<file path="src/rtl/register_pipeline_variable_pkg.sv">
// rtl/register_pipeline_variable_pkg.sv - shared state encoding and width helper for the pipeline sequencer
package register_pipeline_variable_pkg;

  typedef enum logic [1:0] {
    CLEAR = 2'd0,
    LOAD  = 2'd1,
    RUN   = 2'd2,
    DRAIN = 2'd3
  } state_t;

  // Ceiling log2, usable in parameter expressions.
  function automatic int clog2(input int value);
    int result;
    int rem;
    result = 0;
    rem    = value - 1;
    while (rem > 0) begin
      result = result + 1;
      rem    = rem >> 1;
    end
    return result;
  endfunction

endpackage

</file>
<file path="src/rtl/register_pipeline_variable_fill_counter.sv">
// rtl/register_pipeline_variable_fill_counter.sv - saturating occupancy counter with synchronous clear
module register_pipeline_variable_fill_counter #(
  parameter int MAX_COUNT = 16,
  parameter int WIDTH     = 5
) (
  input  logic             clock,
  input  logic             reset_n,
  input  logic             clear,
  input  logic             inc,
  output logic [WIDTH-1:0] count
);

  // Count shifts into the pipeline, holding at MAX_COUNT once the pipeline is full.
  always_ff @(posedge clock or negedge reset_n) begin
    if (!reset_n) begin
      count <= '0;
    end else if (clear) begin
      count <= '0;
    end else if (inc && (count != WIDTH'(MAX_COUNT))) begin
      count <= count + 1'b1;
    end
  end

endmodule

</file>
<file path="src/rtl/register_pipeline_variable_sequencer.sv">
// rtl/register_pipeline_variable_sequencer.sv - ready/valid and retune sequencer for a variable-tap SRL pipeline
module register_pipeline_variable_sequencer
  import register_pipeline_variable_pkg::*;
#(
  parameter int  PIPE_DEPTH  = 16,
  parameter int  DEFAULT_TAP = 0,
  localparam int ADDR_WIDTH  = clog2(PIPE_DEPTH),
  localparam int FILL_WIDTH  = clog2(PIPE_DEPTH + 1)
) (
  input  logic                  clock,
  input  logic                  reset_n,
  input  logic                  in_valid,
  output logic                  in_ready,
  output logic                  out_valid,
  input  logic                  out_ready,
  input  logic                  cfg_valid,
  output logic                  cfg_ready,
  input  logic [ADDR_WIDTH-1:0] cfg_tap,
  input  logic                  cfg_flush,
  output logic                  pipe_shift_data,
  output logic                  pipe_clear,
  output logic                  pipe_tap_number_load,
  output logic [ADDR_WIDTH-1:0] pipe_tap_number,
  output logic                  busy
);

  if ((PIPE_DEPTH != 16) && (PIPE_DEPTH != 32)) begin : g_bad_depth
    $error("PIPE_DEPTH must be 16 or 32");
  end
  if ((DEFAULT_TAP < 0) || (DEFAULT_TAP >= PIPE_DEPTH)) begin : g_bad_tap
    $error("DEFAULT_TAP must be within 0..PIPE_DEPTH-1");
  end

  state_t                  state;
  state_t                  state_next;
  logic [ADDR_WIDTH-1:0]   tap;
  logic [FILL_WIDTH-1:0]   fill;
  logic [FILL_WIDTH-1:0]   drain_cnt;
  logic [FILL_WIDTH-1:0]   fill0;
  logic [FILL_WIDTH-1:0]   tap_ext;
  logic [FILL_WIDTH-1:0]   tap_plus_one;
  logic                    cfg_accept;
  logic                    fill_inc;
  logic                    drain_step;

  assign tap_ext      = FILL_WIDTH'(tap);
  assign tap_plus_one = tap_ext + 1'b1;

  register_pipeline_variable_fill_counter #(
    .MAX_COUNT (PIPE_DEPTH),
    .WIDTH     (FILL_WIDTH)
  ) u_fill_counter (
    .clock   (clock),
    .reset_n (reset_n),
    .clear   (state == CLEAR),
    .inc     (fill_inc),
    .count   (fill)
  );

  // Next state and all handshake/pipeline controls; config requests win over data in RUN.
  always_comb begin
    state_next           = state;
    in_ready             = 1'b0;
    out_valid            = 1'b0;
    cfg_ready            = 1'b0;
    pipe_shift_data      = 1'b0;
    pipe_clear           = 1'b0;
    pipe_tap_number_load = 1'b0;
    pipe_tap_number      = '0;
    busy                 = 1'b1;
    cfg_accept           = 1'b0;
    fill_inc             = 1'b0;
    drain_step           = 1'b0;
    case (state)
      CLEAR: begin
        pipe_clear = 1'b1;
        state_next = LOAD;
      end
      LOAD: begin
        pipe_tap_number_load = 1'b1;
        pipe_tap_number      = tap;
        state_next           = RUN;
      end
      RUN: begin
        busy            = 1'b0;
        cfg_ready       = 1'b1;
        out_valid       = (fill > tap_ext);
        in_ready        = !cfg_valid && (!out_valid || out_ready);
        pipe_shift_data = in_valid && in_ready;
        fill_inc        = pipe_shift_data;
        if (cfg_valid) begin
          cfg_accept = 1'b1;
          state_next = cfg_flush ? DRAIN : LOAD;
        end
      end
      DRAIN: begin
        // Bubbles are pushed until every word still inside the old latency window has reached the tap.
        out_valid       = (drain_cnt <= fill0) && (drain_cnt != '0);
        pipe_shift_data = !out_valid || out_ready;
        drain_step      = pipe_shift_data;
        if (pipe_shift_data && (drain_cnt == FILL_WIDTH'(1))) begin
          state_next = CLEAR;
        end
      end
      default: state_next = CLEAR;
    endcase
  end

  // State register.
  always_ff @(posedge clock or negedge reset_n) begin
    if (!reset_n) begin
      state <= CLEAR;
    end else begin
      state <= state_next;
    end
  end

  // Tap capture on config accept; drain bookkeeping is sized from the old tap.
  always_ff @(posedge clock or negedge reset_n) begin
    if (!reset_n) begin
      tap       <= ADDR_WIDTH'(DEFAULT_TAP);
      drain_cnt <= '0;
      fill0     <= '0;
    end else begin
      if (cfg_accept) begin
        tap <= cfg_tap;
        if (cfg_flush) begin
          drain_cnt <= tap_plus_one;
          fill0     <= (fill < tap_plus_one) ? fill : tap_plus_one;
        end
      end
      if (drain_step) begin
        drain_cnt <= drain_cnt - 1'b1;
      end
    end
  end

endmodule

</file>
<file path="config.mk">
export PLATFORM = ihp-sg13g2
export DESIGN_NAME = register_pipeline_variable_sequencer
export DESIGN_NICKNAME = d
export VERILOG_FILES = /design/src/rtl/register_pipeline_variable_pkg.sv /design/src/rtl/register_pipeline_variable_fill_counter.sv /design/src/rtl/register_pipeline_variable_sequencer.sv
export SDC_FILE = /design/constraint.sdc
export NUM_CORES = 1
export LEC_CHECK = 0
export ABC_AREA = 1
export BUFFER_PORTS_ARGS = -buffer_cell sg13g2_buf_2
export CAP_MARGIN = 5
export CORE_ASPECT_RATIO = 2
export CORE_MARGIN = 20
export CORE_UTILIZATION = 30
export CTS_CLUSTER_SIZE = 4
export DETAILED_ROUTE_END_ITERATION = 12
export PLACE_DENSITY = 0.44
export SLEW_MARGIN = 15
export SYNTH_ARGS = -nofsm -noshare
export SYNTH_HDL_FRONTEND = slang
export SYNTH_SLANG_ARGS = --single-unit
</file>
<file path="constraint.sdc">
create_clock -name clock -period 1.6 [get_ports clock]
set_input_delay 0.16 -clock clock [delete_from_list [all_inputs] [get_ports clock]]
set_output_delay 0.16 -clock clock [all_outputs]
set_load 0.05 [all_outputs]
</file>
==> results of run 1 <==
## critical path, delay by kind of cell (launching register included)
kind                   cells  cell delay [ns]
AO/OA/AOI/OAI              1             0.08
buffers and inverters      2             0.22
flip-flops                 1             0.24
AND/OR/NAND/NOR            5             0.50
## synthesized netlist by cell type
cell             number  area (um^2)
sg13g2_xor2_1         1        14.52
sg13g2_nor2_1        29        210.5
sg13g2_nand4_1        1        10.89
sg13g2_inv_2          1        7.258
sg13g2_nand2b_1       1        9.072
sg13g2_nand2_2        3        32.66
sg13g2_dfrbpq_1      21         1029
sg13g2_a21o_1         1        12.70
sg13g2_inv_1         25        136.1
sg13g2_a21oi_1       11        99.79
sg13g2_buf_8          1        23.59
sg13g2_and2_1         2        18.14
sg13g2_nor2_2         4        43.55
sg13g2_nand2_1       38        275.8
sg13g2_a22oi_1        4        43.39
sg13g2_nor2b_2        1        12.70
sg13g2_nor3_1         1        9.072
sg13g2_o21ai_1       11        99.79
sg13g2_nor2b_1        3        27.22
sg13g2_nand3_1       21        190.5
sg13g2_inv_4          3        32.66
sg13g2_xnor2_1        7        101.6
## layout make-up
| type | instances | area [um^2] | share of cell area, % |
|---|---|---|---|
| Clock buffer | 5 | 72.58 | 2.658 |
| Clock inverter | 3 | 16.33 | 0.5980 |
| Inverter | 29 | 176.0 | 6.445 |
| Multi-Input combinational cell | 139 | 1212 | 44.39 |
| Sequential cell | 21 | 1029 | 37.67 |
| Timing Repair Buffer | 26 | 225.0 | 8.239 |
## layer usage
layer	GRT usage, %	vias to the layer above
Metal5	0	-
Metal3	5.526	29
Metal1	-	688
Metal4	0	0
Metal2	13.54	551
## per-stage QoR
step | hold slack (ns) | area (um^2) | power (mW)
floorplan | 0.2570 | 2440 | 1.848
global placement | 0.2911 | 2642 | 2.155
detailed placement | 0.3034 | 2642 | 2.163
CTS | 0.1370 | 2731 | 2.417
global route | 0.1341 | 2731 | 2.555
finish | 0.1404 | 2731 | 2.390
## logic make-up (layout without fill, tap and decap cells)
group | Yosys count | count (layout) | share of synthesized area, %
xor gates and xnor gates | 8 | 8 | 4.759
buffers and inverters | 30 | 63 | 8.179
AOI/OAI and AO/OA | 27 | 27 | 10.48
and+or+nand+nor | 104 | 104 | 34.43
DFF | 21 | 21 | 42.16
## registers in the layout, summed over array words and instances, names as in the netlist
| signal | cells |
|---|---|
| state | 2 |
| drain_cnt | 5 |
| tap | 4 |
| fill0 | 5 |
| u_fill_counter.count | 5 |
## where the power goes
part	switching (mW)	total, mW	internal [mW]
sequential	0.122	1.10	0.983
combinational	0.709	1.04	0.328
clock	0.127	0.248	0.121
total	0.958	2.39	1.43
## layout by cell type, fill, tap and decap left out, drive strengths merged
cell type / n
nand2: 41
nor2: 33
inv: 32
buf: 31
nand3: 21
dfrbpq: 21
o21ai: 11
a21oi: 11
xnor2: 7
a22oi: 4
nor2b: 4
and2: 2
nand2b: 1
nor3: 1
a21o: 1
nand4: 1
xor2: 1
## final timing paths
check                                        start                       to  cells past startpoint  slack (ns)
setup / recovery           u_fill_counter.count[3]          pipe_shift_data                      8        0.21
max in group asynchronous                  reset_n                 fill0[1]                      2        1.09
hold / removal                          cfg_tap[3]                   tap[3]                      3        0.14
setup reg to reg                      drain_cnt[0]             drain_cnt[0]                      9        0.36
min in group asynchronous                  reset_n  u_fill_counter.count[4]                      1        0.20
hold reg to reg                           fill0[3]                 fill0[3]                      2        0.31
==> results list, run 1 <==
- Number of buffers added to fix hold violations after cts: 0
- Max-fanout violation count: 0
- By instance count, the cell type seen most on the critical path is sg13g2_nand2_1.
- In the final layout, the share of cells above drive strength 1 is 16.59%.
- Headroom to the max-slew limit came out at 88.27%.
- Total number of placement rows: 33
- Static timing analysis puts the maximum clock frequency at 720.5 MHz.
* Gr ovfl total: 0
* Routed Wire Length: 5.293 mm
- Worst path required time: 1.44 ns
* Initial core utilization: 30.88%
- Last weighted congestion value of the routability-driven placer: 0.4974
* Number of design-rule violations left by the first detailed-router iteration: 50
- Fill cells in the final layout number 561.
- The number of global-route vias before repair was 1314.
- Data arrives at the worst endpoint at 1.23 ns.
- Fin util: 34.55%
- After technology mapping, the gate count stands at 190.
* Yosys reg bits: 21
- Dividing total power by cell area gives a power density of 875.4 nW/um^2.
* Number of buffers added by the clock tree synthesis step: 5
- Wire segments on Metal3 add up to 1.788 mm in the final route.
- Final hold violation count: 0
* Setup repair after global routing missed its margin: false
- Routed wirelength normalized by instance count: 23.74 um
* Chain of cells forming the critical path: inv_1 -> o21ai_1 -> nor2_1 -> nand2_1 -> nand2_2 -> nand3_1 -> nand2_1 -> buf_2
- IR analysis of the VDD net gives a maximum drop of 6.119 mV.
- Final Max Tran Viols: 0
- STA classifies the critical path startpoint as a flip-flop.
* Antenna cell count: 0
- Clock sink count: 21
* Seq/Total Area, Yosys: 42.16%
- Number of H-tree branching levels: 2
- WL Metal2: 3.376 mm
- TritonCTS built the clock tree.
- Summed over all cells, the static leakage comes to 325.2 nW.
* Post-placement worst setup slack: 0.3874 ns
- Share of the clock period used by the worst path: 86.74%
* Count of port buffers added during placement: 20
* Clk Tree Root Cell: sg13g2_buf_4
- The die is 103.8 um wide.
* Remaining DRCs: 0
- Die Y: 167.6 um
- Die Footprint: 17390 um^2
* Count of TritonRoute iterations in the first routing pass: 4
- In this run the remaining antenna-violating nets after routing total 0.
* Num ports: 21
- The clock passes through at most 2 buffers.
- Synthesis produced a netlist with a net count of 200.
- Warning count from the yosys run: 1
* Later-pin clock latency in the skew report: 0.19 ns
- Number of distinct library cells after synthesis: 22
* Clock edge transition at the registers on the reported setup and hold paths: 0.05 ns
- The worst setup path is captured at an output port.
* Number of gates given a new drive strength after cts: 0
* Post-DP HPWL: 4.407 mm
- The initial antenna violation count was 0.
- Synthesized area: 2440 um^2
- Excluding fillers, the count of instances in the completed layout stands at 223.
- Fin nets: 232
* Worst path max stage delay: 0.24 ns
- Period minus WS final: 1.388 ns
- For the pin with the worst max-slew slack, the measured transition is 0.2941 ns.
- Post-DR vias/cell: 5.686
* Routed length on Metal4: 128 um
- Across every metal layer, demand over resource in global routing totals 4.500%.
- Max FO, Critical Path: 6
- Maximum capacitance violations: 0
- After floorplanning, the core was sized to cover 7904 um^2.
- Highest-delay cell along the critical path: sg13g2_dfrbpq_1
- After detailed routing, no signal wire sits above Metal4.
- Post-synthesis to final-layout area growth: 11.90%
* Final clock skew: 0.004308 ns
- Setup violations remaining at the end of the flow were counted as 0.
- The flow ran to the end, and the final reports show no timing, DRC or antenna violations.
- Per-instance average area after synthesis: 12.84 um^2
* Tapcells: 0
- Pin count of the biggest net entering global routing: 9
- The routed layout has 1268 vias.
* Post-CTS setup-driven buffer insertion count: 0
* Worst setup margin: 0.2121 ns
* Global-route wire length before repair: 8.236 mm
- Instance count after placement with tap cells included: 215
* Path category of the worst min-delay check: in2reg
- Adding up every negative setup slack in the final design gives 0 ns.
* Setup CP Type: reg2out
Power figures use the tool's default switching activity.
==> run 2, diff against run 1 <==
==> constraint.sdc (replaced) <==
create_clock -name clock -period 1.8 [get_ports clock]
set_input_delay 0.18 -clock clock [delete_from_list [all_inputs] [get_ports clock]]
set_output_delay 0.18 -clock clock [all_outputs]
set_load 0.05 [all_outputs]
==> results list, run 2 (same netlist as run 1, synthesis figures left out) <==
* Final setup fails: 0 (unchanged)
* CTS Buffer Depth: 2 (unchanged)
- The number of CTS-inserted buffers is 5 (unchanged).
* Global-route wire length before repair: 8.438 mm (+2.5%)
- The detailed placement HPWL was 4.584 mm (+4.0%).
- Later-pin clock latency in the skew report: 0.20 ns (about the same)
- Die Y: 167.6 um (unchanged)
- The standard cell core area was 7904 um^2 (unchanged).
- The I/O pin count was 21 (unchanged).
* Register area: 1029 um^2 (unchanged)
- The area of the die is 17390 um^2 (unchanged).
- The data arrival time of the critical path was 1.24 ns (about the same).
* Worst path required time: 1.62 ns (+0.18 ns)
- Count of port buffers added during placement: 20 (unchanged)
- Clock tree from TritonCTS: done
* Number of buffers added to fix hold violations after cts: 0 (unchanged)
* Maximum capacitance violations: 0 (unchanged)
* Total global-route track usage: 4.578% (+0.078 points)
* Max FO, Critical Path: 5 (-1)
* Beginning of the worst register-to-register path: drain_cnt[2]
- Maximum clock frequency: 703.0 MHz
- Status: finished clean
- The final-report max-slew violation count is 0 (unchanged).
* Pin count of the biggest net entering global routing: 9 (unchanged)
* Area occupied by multi-input gates: 1212 um^2 (unchanged)
- The detailed-route via count came to 1292 (+1.9%).
- Path category of the worst min-delay check: in2reg
* Clock sink count: 21 (unchanged)
- Antenna cell count: 0 (unchanged)
* Routed Wire Length: 5.391 mm (+1.9%)
* Share of the clock period used by the worst path: 79.03%
* Finished layout cell area: 2738 um^2 (+0.27%)
- Last weighted congestion value of the routability-driven placer: 0.4981 (+0.14%)
- The horizontal die dimension is 103.8 um (unchanged).
* Share of layout cells above drive strength 1: 16.52% (-0.074 points)
* Peak supply drop: 7.030 mV (+15%)
- The number of buffers inserted to repair setup after CTS is 0 (unchanged).
* Number of filler cells placed in the layout: 572 (+2.0%)
- The number of tap cells added at floorplan came to 0 (unchanged).
* Startpoint of the worst hold path: cfg_tap[3]
- The instance area after placement is 2649 um^2 (+0.27%).
- Count of TritonRoute iterations in the first routing pass: 4 (unchanged)
- Routed wirelength normalized by instance count: 24.07 um (+1.4%)
- Fin util: 34.64% (+0.092 points)
* Initial core utilization: 30.88% (unchanged)
- Total number of placement rows: 33 (unchanged)
- Power Density: 779.7 nW/um^2 (-11%)
* Type of origin of the critical path: flip-flop
* Gr ovfl total: 0 (unchanged)
- In this run the worst setup path begins at tap[0].
* Leading cell type in the layout, fill and taps excluded: sg13g2_nand2_1
* Number of gates given a new drive strength after cts: 0 (unchanged)
* Biggest regs: drain_cnt (5), fill0 (5), u_fill_counter.count (5)
- The transition time at the pin with the least slew margin is 0.2748 ns (-0.01933 ns).
* Post-synthesis to final-layout area growth: 12.19%
* Clock edge transition at the registers on the reported setup and hold paths: 0.05 ns (about the same)
- Number of H-tree branching levels: 2 (unchanged)
* Vias in the first global route: 1289 (-1.9%)
- Post-DR vias/cell: 5.768 (+1.4%)
- Remaining DRCs: 0 (unchanged)
- Most frequent cells in the layout: 38 x sg13g2_nand2_1, 29 x sg13g2_nor2_1, 28 x sg13g2_inv_1
* Clk Tree Root Cell: sg13g2_buf_4
- The worst setup path is of the reg2out kind.
- Final clock skew: 0.006056 ns (+0.001748 ns)
- The leakage component of the power is 323.3 nW (-0.57%).
- The residual antenna-violating net count after detailed routing was 0 (unchanged).
- The worst setup path is captured at an output port.
* Relative max-transition margin: 89.04% (+0.77 points)
- Fin nets: 233 (+0.43%)
- The summed negative setup slack over all endpoints came to 0 ns (unchanged).
- Max-fanout violation count: 0 (unchanged)
- Setup repair after global routing missed its margin: false
* Final hold slack: 0.1642 ns (+0.02383 ns)
- The initial antenna violation count came to 0 (unchanged).
- The final-report hold violation count is 0 (unchanged).
* Period minus WS final: 1.422 ns
* Number of design-rule violations left by the first detailed-router iteration: 60 (+20%)
-- run 2: worst max-delay path, stage by stage, from the launching register on --
cell and delay, ns:
sg13g2_dfrbpq_1 0.20, sg13g2_inv_1 0.11, sg13g2_nand2_1 0.07, sg13g2_nand2_1 0.04
sg13g2_nand3_1 0.08, sg13g2_nand2_1 0.11, sg13g2_inv_1 0.13, sg13g2_o21ai_1 0.13
sg13g2_buf_2 0.18
-- run 2: per-stage QoR --
step	power, mW	cells	worst slack, ns
after floorplan	1.643	190	0.3987
after global placement	1.933	216	0.5901
after detailed placement	1.935	216	0.5604
after CTS	2.156	224	0.3535
after global routing	2.275	224	0.2282
final	2.135	224	0.3775
-- run 2: final timing paths --
| check | to | slack (ns) | cells past startpoint |
|---|---|---|---|
| setup / recovery | out_valid | 0.38 | 8 |
| hold / removal | tap[3] | 0.16 | 3 |
| setup reg to reg | drain_cnt[4] | 0.53 | 10 |
| hold reg to reg | drain_cnt[4] | 0.32 | 2 |
| max in group asynchronous | drain_cnt[2] | 1.30 | 2 |
| min in group asynchronous | u_fill_counter.count[4] | 0.21 | 1 |
-- run 2: power by group --
part,internal (mW),switching (mW)
logic,0.292,0.639
registers,0.873,0.108
clock network,0.107,0.114
-- run 2: final cells by class --
class                      instances  share of cell area (%)
sequential                        21                   37.57
timing repair buffer              27                   8.482
multi-input combinational        139                   44.27
clock inverter                     3                  0.5964
inverter                          29                   6.428
clock buffer                       5                   2.651
-- run 2: per-layer routing --
metal   track usage [%]  wire, um  up-vias
Metal1                -         -      689
Metal4           0.3084       232        0
Metal2            13.82      3390      573
Metal3            5.359      1768       30
Metal5                0         0        -
==> run 3, diff against run 2 <==
--- a/config.mk
+++ b/config.mk
@@ -13,7 +13,7 @@
 export CORE_UTILIZATION = 30
 export CTS_CLUSTER_SIZE = 4
 export DETAILED_ROUTE_END_ITERATION = 12
-export PLACE_DENSITY = 0.44
+export PLACE_DENSITY = 0.46
 export SLEW_MARGIN = 15
 export SYNTH_ARGS = -nofsm -noshare
 export SYNTH_HDL_FRONTEND = slang
==> constraint.sdc (replaced) <==
create_clock -name clock -period 1.2 [get_ports clock]
set_input_delay 0.12 -clock clock [delete_from_list [all_inputs] [get_ports clock]]
set_output_delay 0.12 -clock clock [all_outputs]
set_load 0.05 [all_outputs]
==> results list, run 3 (same netlist as run 1, synthesis figures left out) <==
- The library cell used most frequently in the layout, excluding fill and tap cells, is sg13g2_nand2_1.
- Total number of placement rows: 33 (unchanged)
- By instance count, the cell type seen most on the critical path is sg13g2_nor2_2.
- The pin count of the biggest net entering global routing is 9 (unchanged).
- Post-synthesis to final-layout area growth: 24.39%
- The setup clock skew after layout was 0.002833 ns (-0.003224 ns).
* Count of port buffers added during placement: 20 (unchanged)
* Maximum capacitance violations: 0 (unchanged)
- The final weighted congestion of routability-driven global placement came to 0.4893 (-1.8%).
* Antenna cell count: 0 (unchanged)
* Setup repair after global routing missed its margin: true
- The power after layout was 3.472 mW (+63%).
* Relative max-transition margin: 92.05% (+3.0 points)
* Routed Antenna Nets: 0 (unchanged)
* WP data arrival: 1.06 ns (-0.18 ns)
- Routed Wire Length: 5.636 mm (+4.5%)
- Non-Filler Instances: 250 (+12%)
* Vias after detailed routing: 1371 (+6.1%)
* Clock edge transition at the registers on the reported setup and hold paths: 0.04 ns (about the same)
- GR peak layer: Metal2
- TritonCTS built the clock tree.
- Final Max Tran Viols: 0 (unchanged)
- Worst Max-Slew Pin Slew: 0.1993 ns (-0.07543 ns)
* Num ports: 21 (unchanged)
* Remaining DRCs: 0 (unchanged)
- Post-DP HPWL: 4.664 mm (+1.7%)
* Biggest regs: drain_cnt (5), fill0 (5), u_fill_counter.count (5)
- The number of max-fanout violations in the final report is 0 (unchanged).
- Number of H-tree branching levels: 2 (unchanged)
- Period minus WS final: 1.177 ns
- Metal4 usage: 0% (-0.31 points)
* Share of the clock period used by the worst path: 98.12%
- Worst path required time: 1.08 ns (-0.54 ns)
* Fin nets: 259 (+11%)
- Metal3 track demand over resource: 5.673% (+0.31 points)
- The initial core utilization came to 30.88% (unchanged).
* Setup CP Type: reg2out
- The count of filler cells inserted in the layout was 544 (-4.9%).
- Number of design-rule violations left by the first detailed-router iteration: 70 (+17%)
- Nature of the critical path endpoint: output port
- Chain of cells forming the critical path: inv_2 -> nor2_2 -> nor2_2 -> nand3_1 -> nand2_2 -> inv_1 -> o21ai_1 -> buf_4
- Max FO, Critical Path: 4 (-1)
- The detailed-routed wire length on Metal3 is 1.874 mm (+6.0%).
* CTS Buffer Depth: 2 (unchanged)
- The combined buffer and inverter count along the critical path came to 3 (unchanged).
- Die width: 103.8 um (unchanged)
- Cell family contributing the most delay on the critical path: simple AND/OR/NAND/NOR gates
- WL Metal2: 3.591 mm (+5.9%)
* Count of TritonRoute iterations in the first routing pass: 4 (unchanged)
* Routed wirelength normalized by instance count: 22.54 um (-6.3%)
- The worst setup path is launched from a flip-flop.
* Power Density: 1144 nW/um^2 (+47%)
* Path category of the worst min-delay check: in2reg
- The global-route congestion overflow total is 0 (unchanged).
* Number of buffers added by the clock tree synthesis step: 5 (unchanged)
- Antenna violations before repair: 0 (unchanged)
* Die Y: 167.6 um (unchanged)
* Total global-route track usage: 4.668% (+0.090 points)
- The library cells used most frequently in the layout, excluding fill and tap cells, are 33 x sg13g2_nand2_1, 29 x sg13g2_buf_1, 24 x sg13g2_nor2_1.
- Later-pin clock latency in the skew report: 0.19 ns (about the same)
- The Metal4 wire length was 171 um (-26%).
- The number of global-route vias before repair came to 1348 (+4.6%).
* Highest-delay cell along the critical path: sg13g2_dfrbpq_2
- The number of tap cells added at floorplan came to 0 (unchanged).
* Instance count after placement with tap cells included: 229 (+6.0%)
- The final-report hold violation count is 0 (unchanged).
- The largest stage delay on the critical path was 0.20 ns (about the same).
- The total number of clock tree sinks was 21 (unchanged).
* Post-DR vias/cell: 5.484 (-4.9%)
- The area of the die was 17390 um^2 (unchanged).
- Final setup fails: 0 (unchanged)
* Clk Tree Root Cell: sg13g2_buf_4
- Share of layout cells above drive strength 1: 26.40% (+9.9 points)
- The standard cell core area came to 7904 um^2 (unchanged).
* Peak supply drop: 11.49 mV (+63%)
- The run finished with clean final reports.
* Maximum clock frequency: 849.3 MHz
- The global-route wire length before repair was 8.539 mm (+1.2%).
- The Metal2 layer usage reported by global route was 14.13% (+0.31 points).
- The leakage component of the power is 311.9 nW (-3.5%).
-- run 3: stage by stage --
step	setup WS (ns)	hold WS [ns]	TNS, ns	util [%]	area [um^2]
global placement	0.07031	0.2917	0	34.89	2758
CTS	0.001312	0.09824	0	36.62	2894
floorplan	-0.03036	0.2170	-0.1785	-	2446
global route	-0.06457	0.1036	-0.3242	38.41	3035
detailed placement	0.05825	0.2944	0	34.89	2758
finish	0.02253	0.1030	0	38.41	3035
-- run 3: worst register-to-register path: stages (launching register included) --
cell,delay [ns]
sg13g2_dfrbpq_2,0.21
sg13g2_inv_4,0.03
sg13g2_nor2_2,0.08
sg13g2_nor2_2,0.05
sg13g2_nand3_1,0.05
sg13g2_nand2_2,0.08
sg13g2_nand2_2,0.05
sg13g2_nand3_1,0.13
sg13g2_buf_1,0.11
sg13g2_nor2b_2,0.10
sg13g2_nand3_1,0.10
sg13g2_nand2_1,0.04
-- run 3: area by class of cell --
| class | count | area [um^2] | area share, % |
|---|---|---|---|
| Clock buffer | 5 | 72.58 | 2.391 |
| Clock inverter | 3 | 16.33 | 0.5380 |
| Inverter | 29 | 188.7 | 6.216 |
| Multi-Input combinational cell | 139 | 1248 | 41.12 |
| Sequential cell | 21 | 1047 | 34.49 |
| Timing Repair Buffer | 53 | 462.7 | 15.24 |
-- run 3: path summary, 6_finish.rpt --
path                            cells past startpoint                 endpoint  startpoint  slack [ns]
worst min-delay path                                3                   tap[2]  cfg_tap[2]        0.10
min in group asynchronous                           1  u_fill_counter.count[1]     reset_n        0.17
worst max-delay path                                8                out_valid      tap[2]        0.02
max in group asynchronous                           2             drain_cnt[3]     reset_n        0.77
worst max register to register                     11  u_fill_counter.count[2]      tap[3]        0.07
worst min register to register                      2                 fill0[0]    fill0[0]        0.31
-- run 3: timing repair --
| item | CTS | global route |
|---|---|---|
| hold endpoints to repair | 0 | 0 |
| resized for setup | 12 | 17 |
| pin swaps | 2 | 10 |
| hold buffers | 0 | 0 |
| endpoints found under the setup margin | 2 | 9 |
| setup buffers | 1 | 12 |
-- run 3: report_power, final --
group	internal [mW]	total [mW]	switching, mW
Sequential	1.33	1.49	0.152
Clock	0.161	0.326	0.165
Combinational	0.611	1.66	1.05
Total	2.10	3.47	1.37
-- run 3: layer usage --
layer / vias to the layer above / part of all wire [%]
Metal5: - / 0
Metal4: 0 / 3.0
Metal3: 31 / 33
Metal2: 599 / 64
Metal1: 741 / -
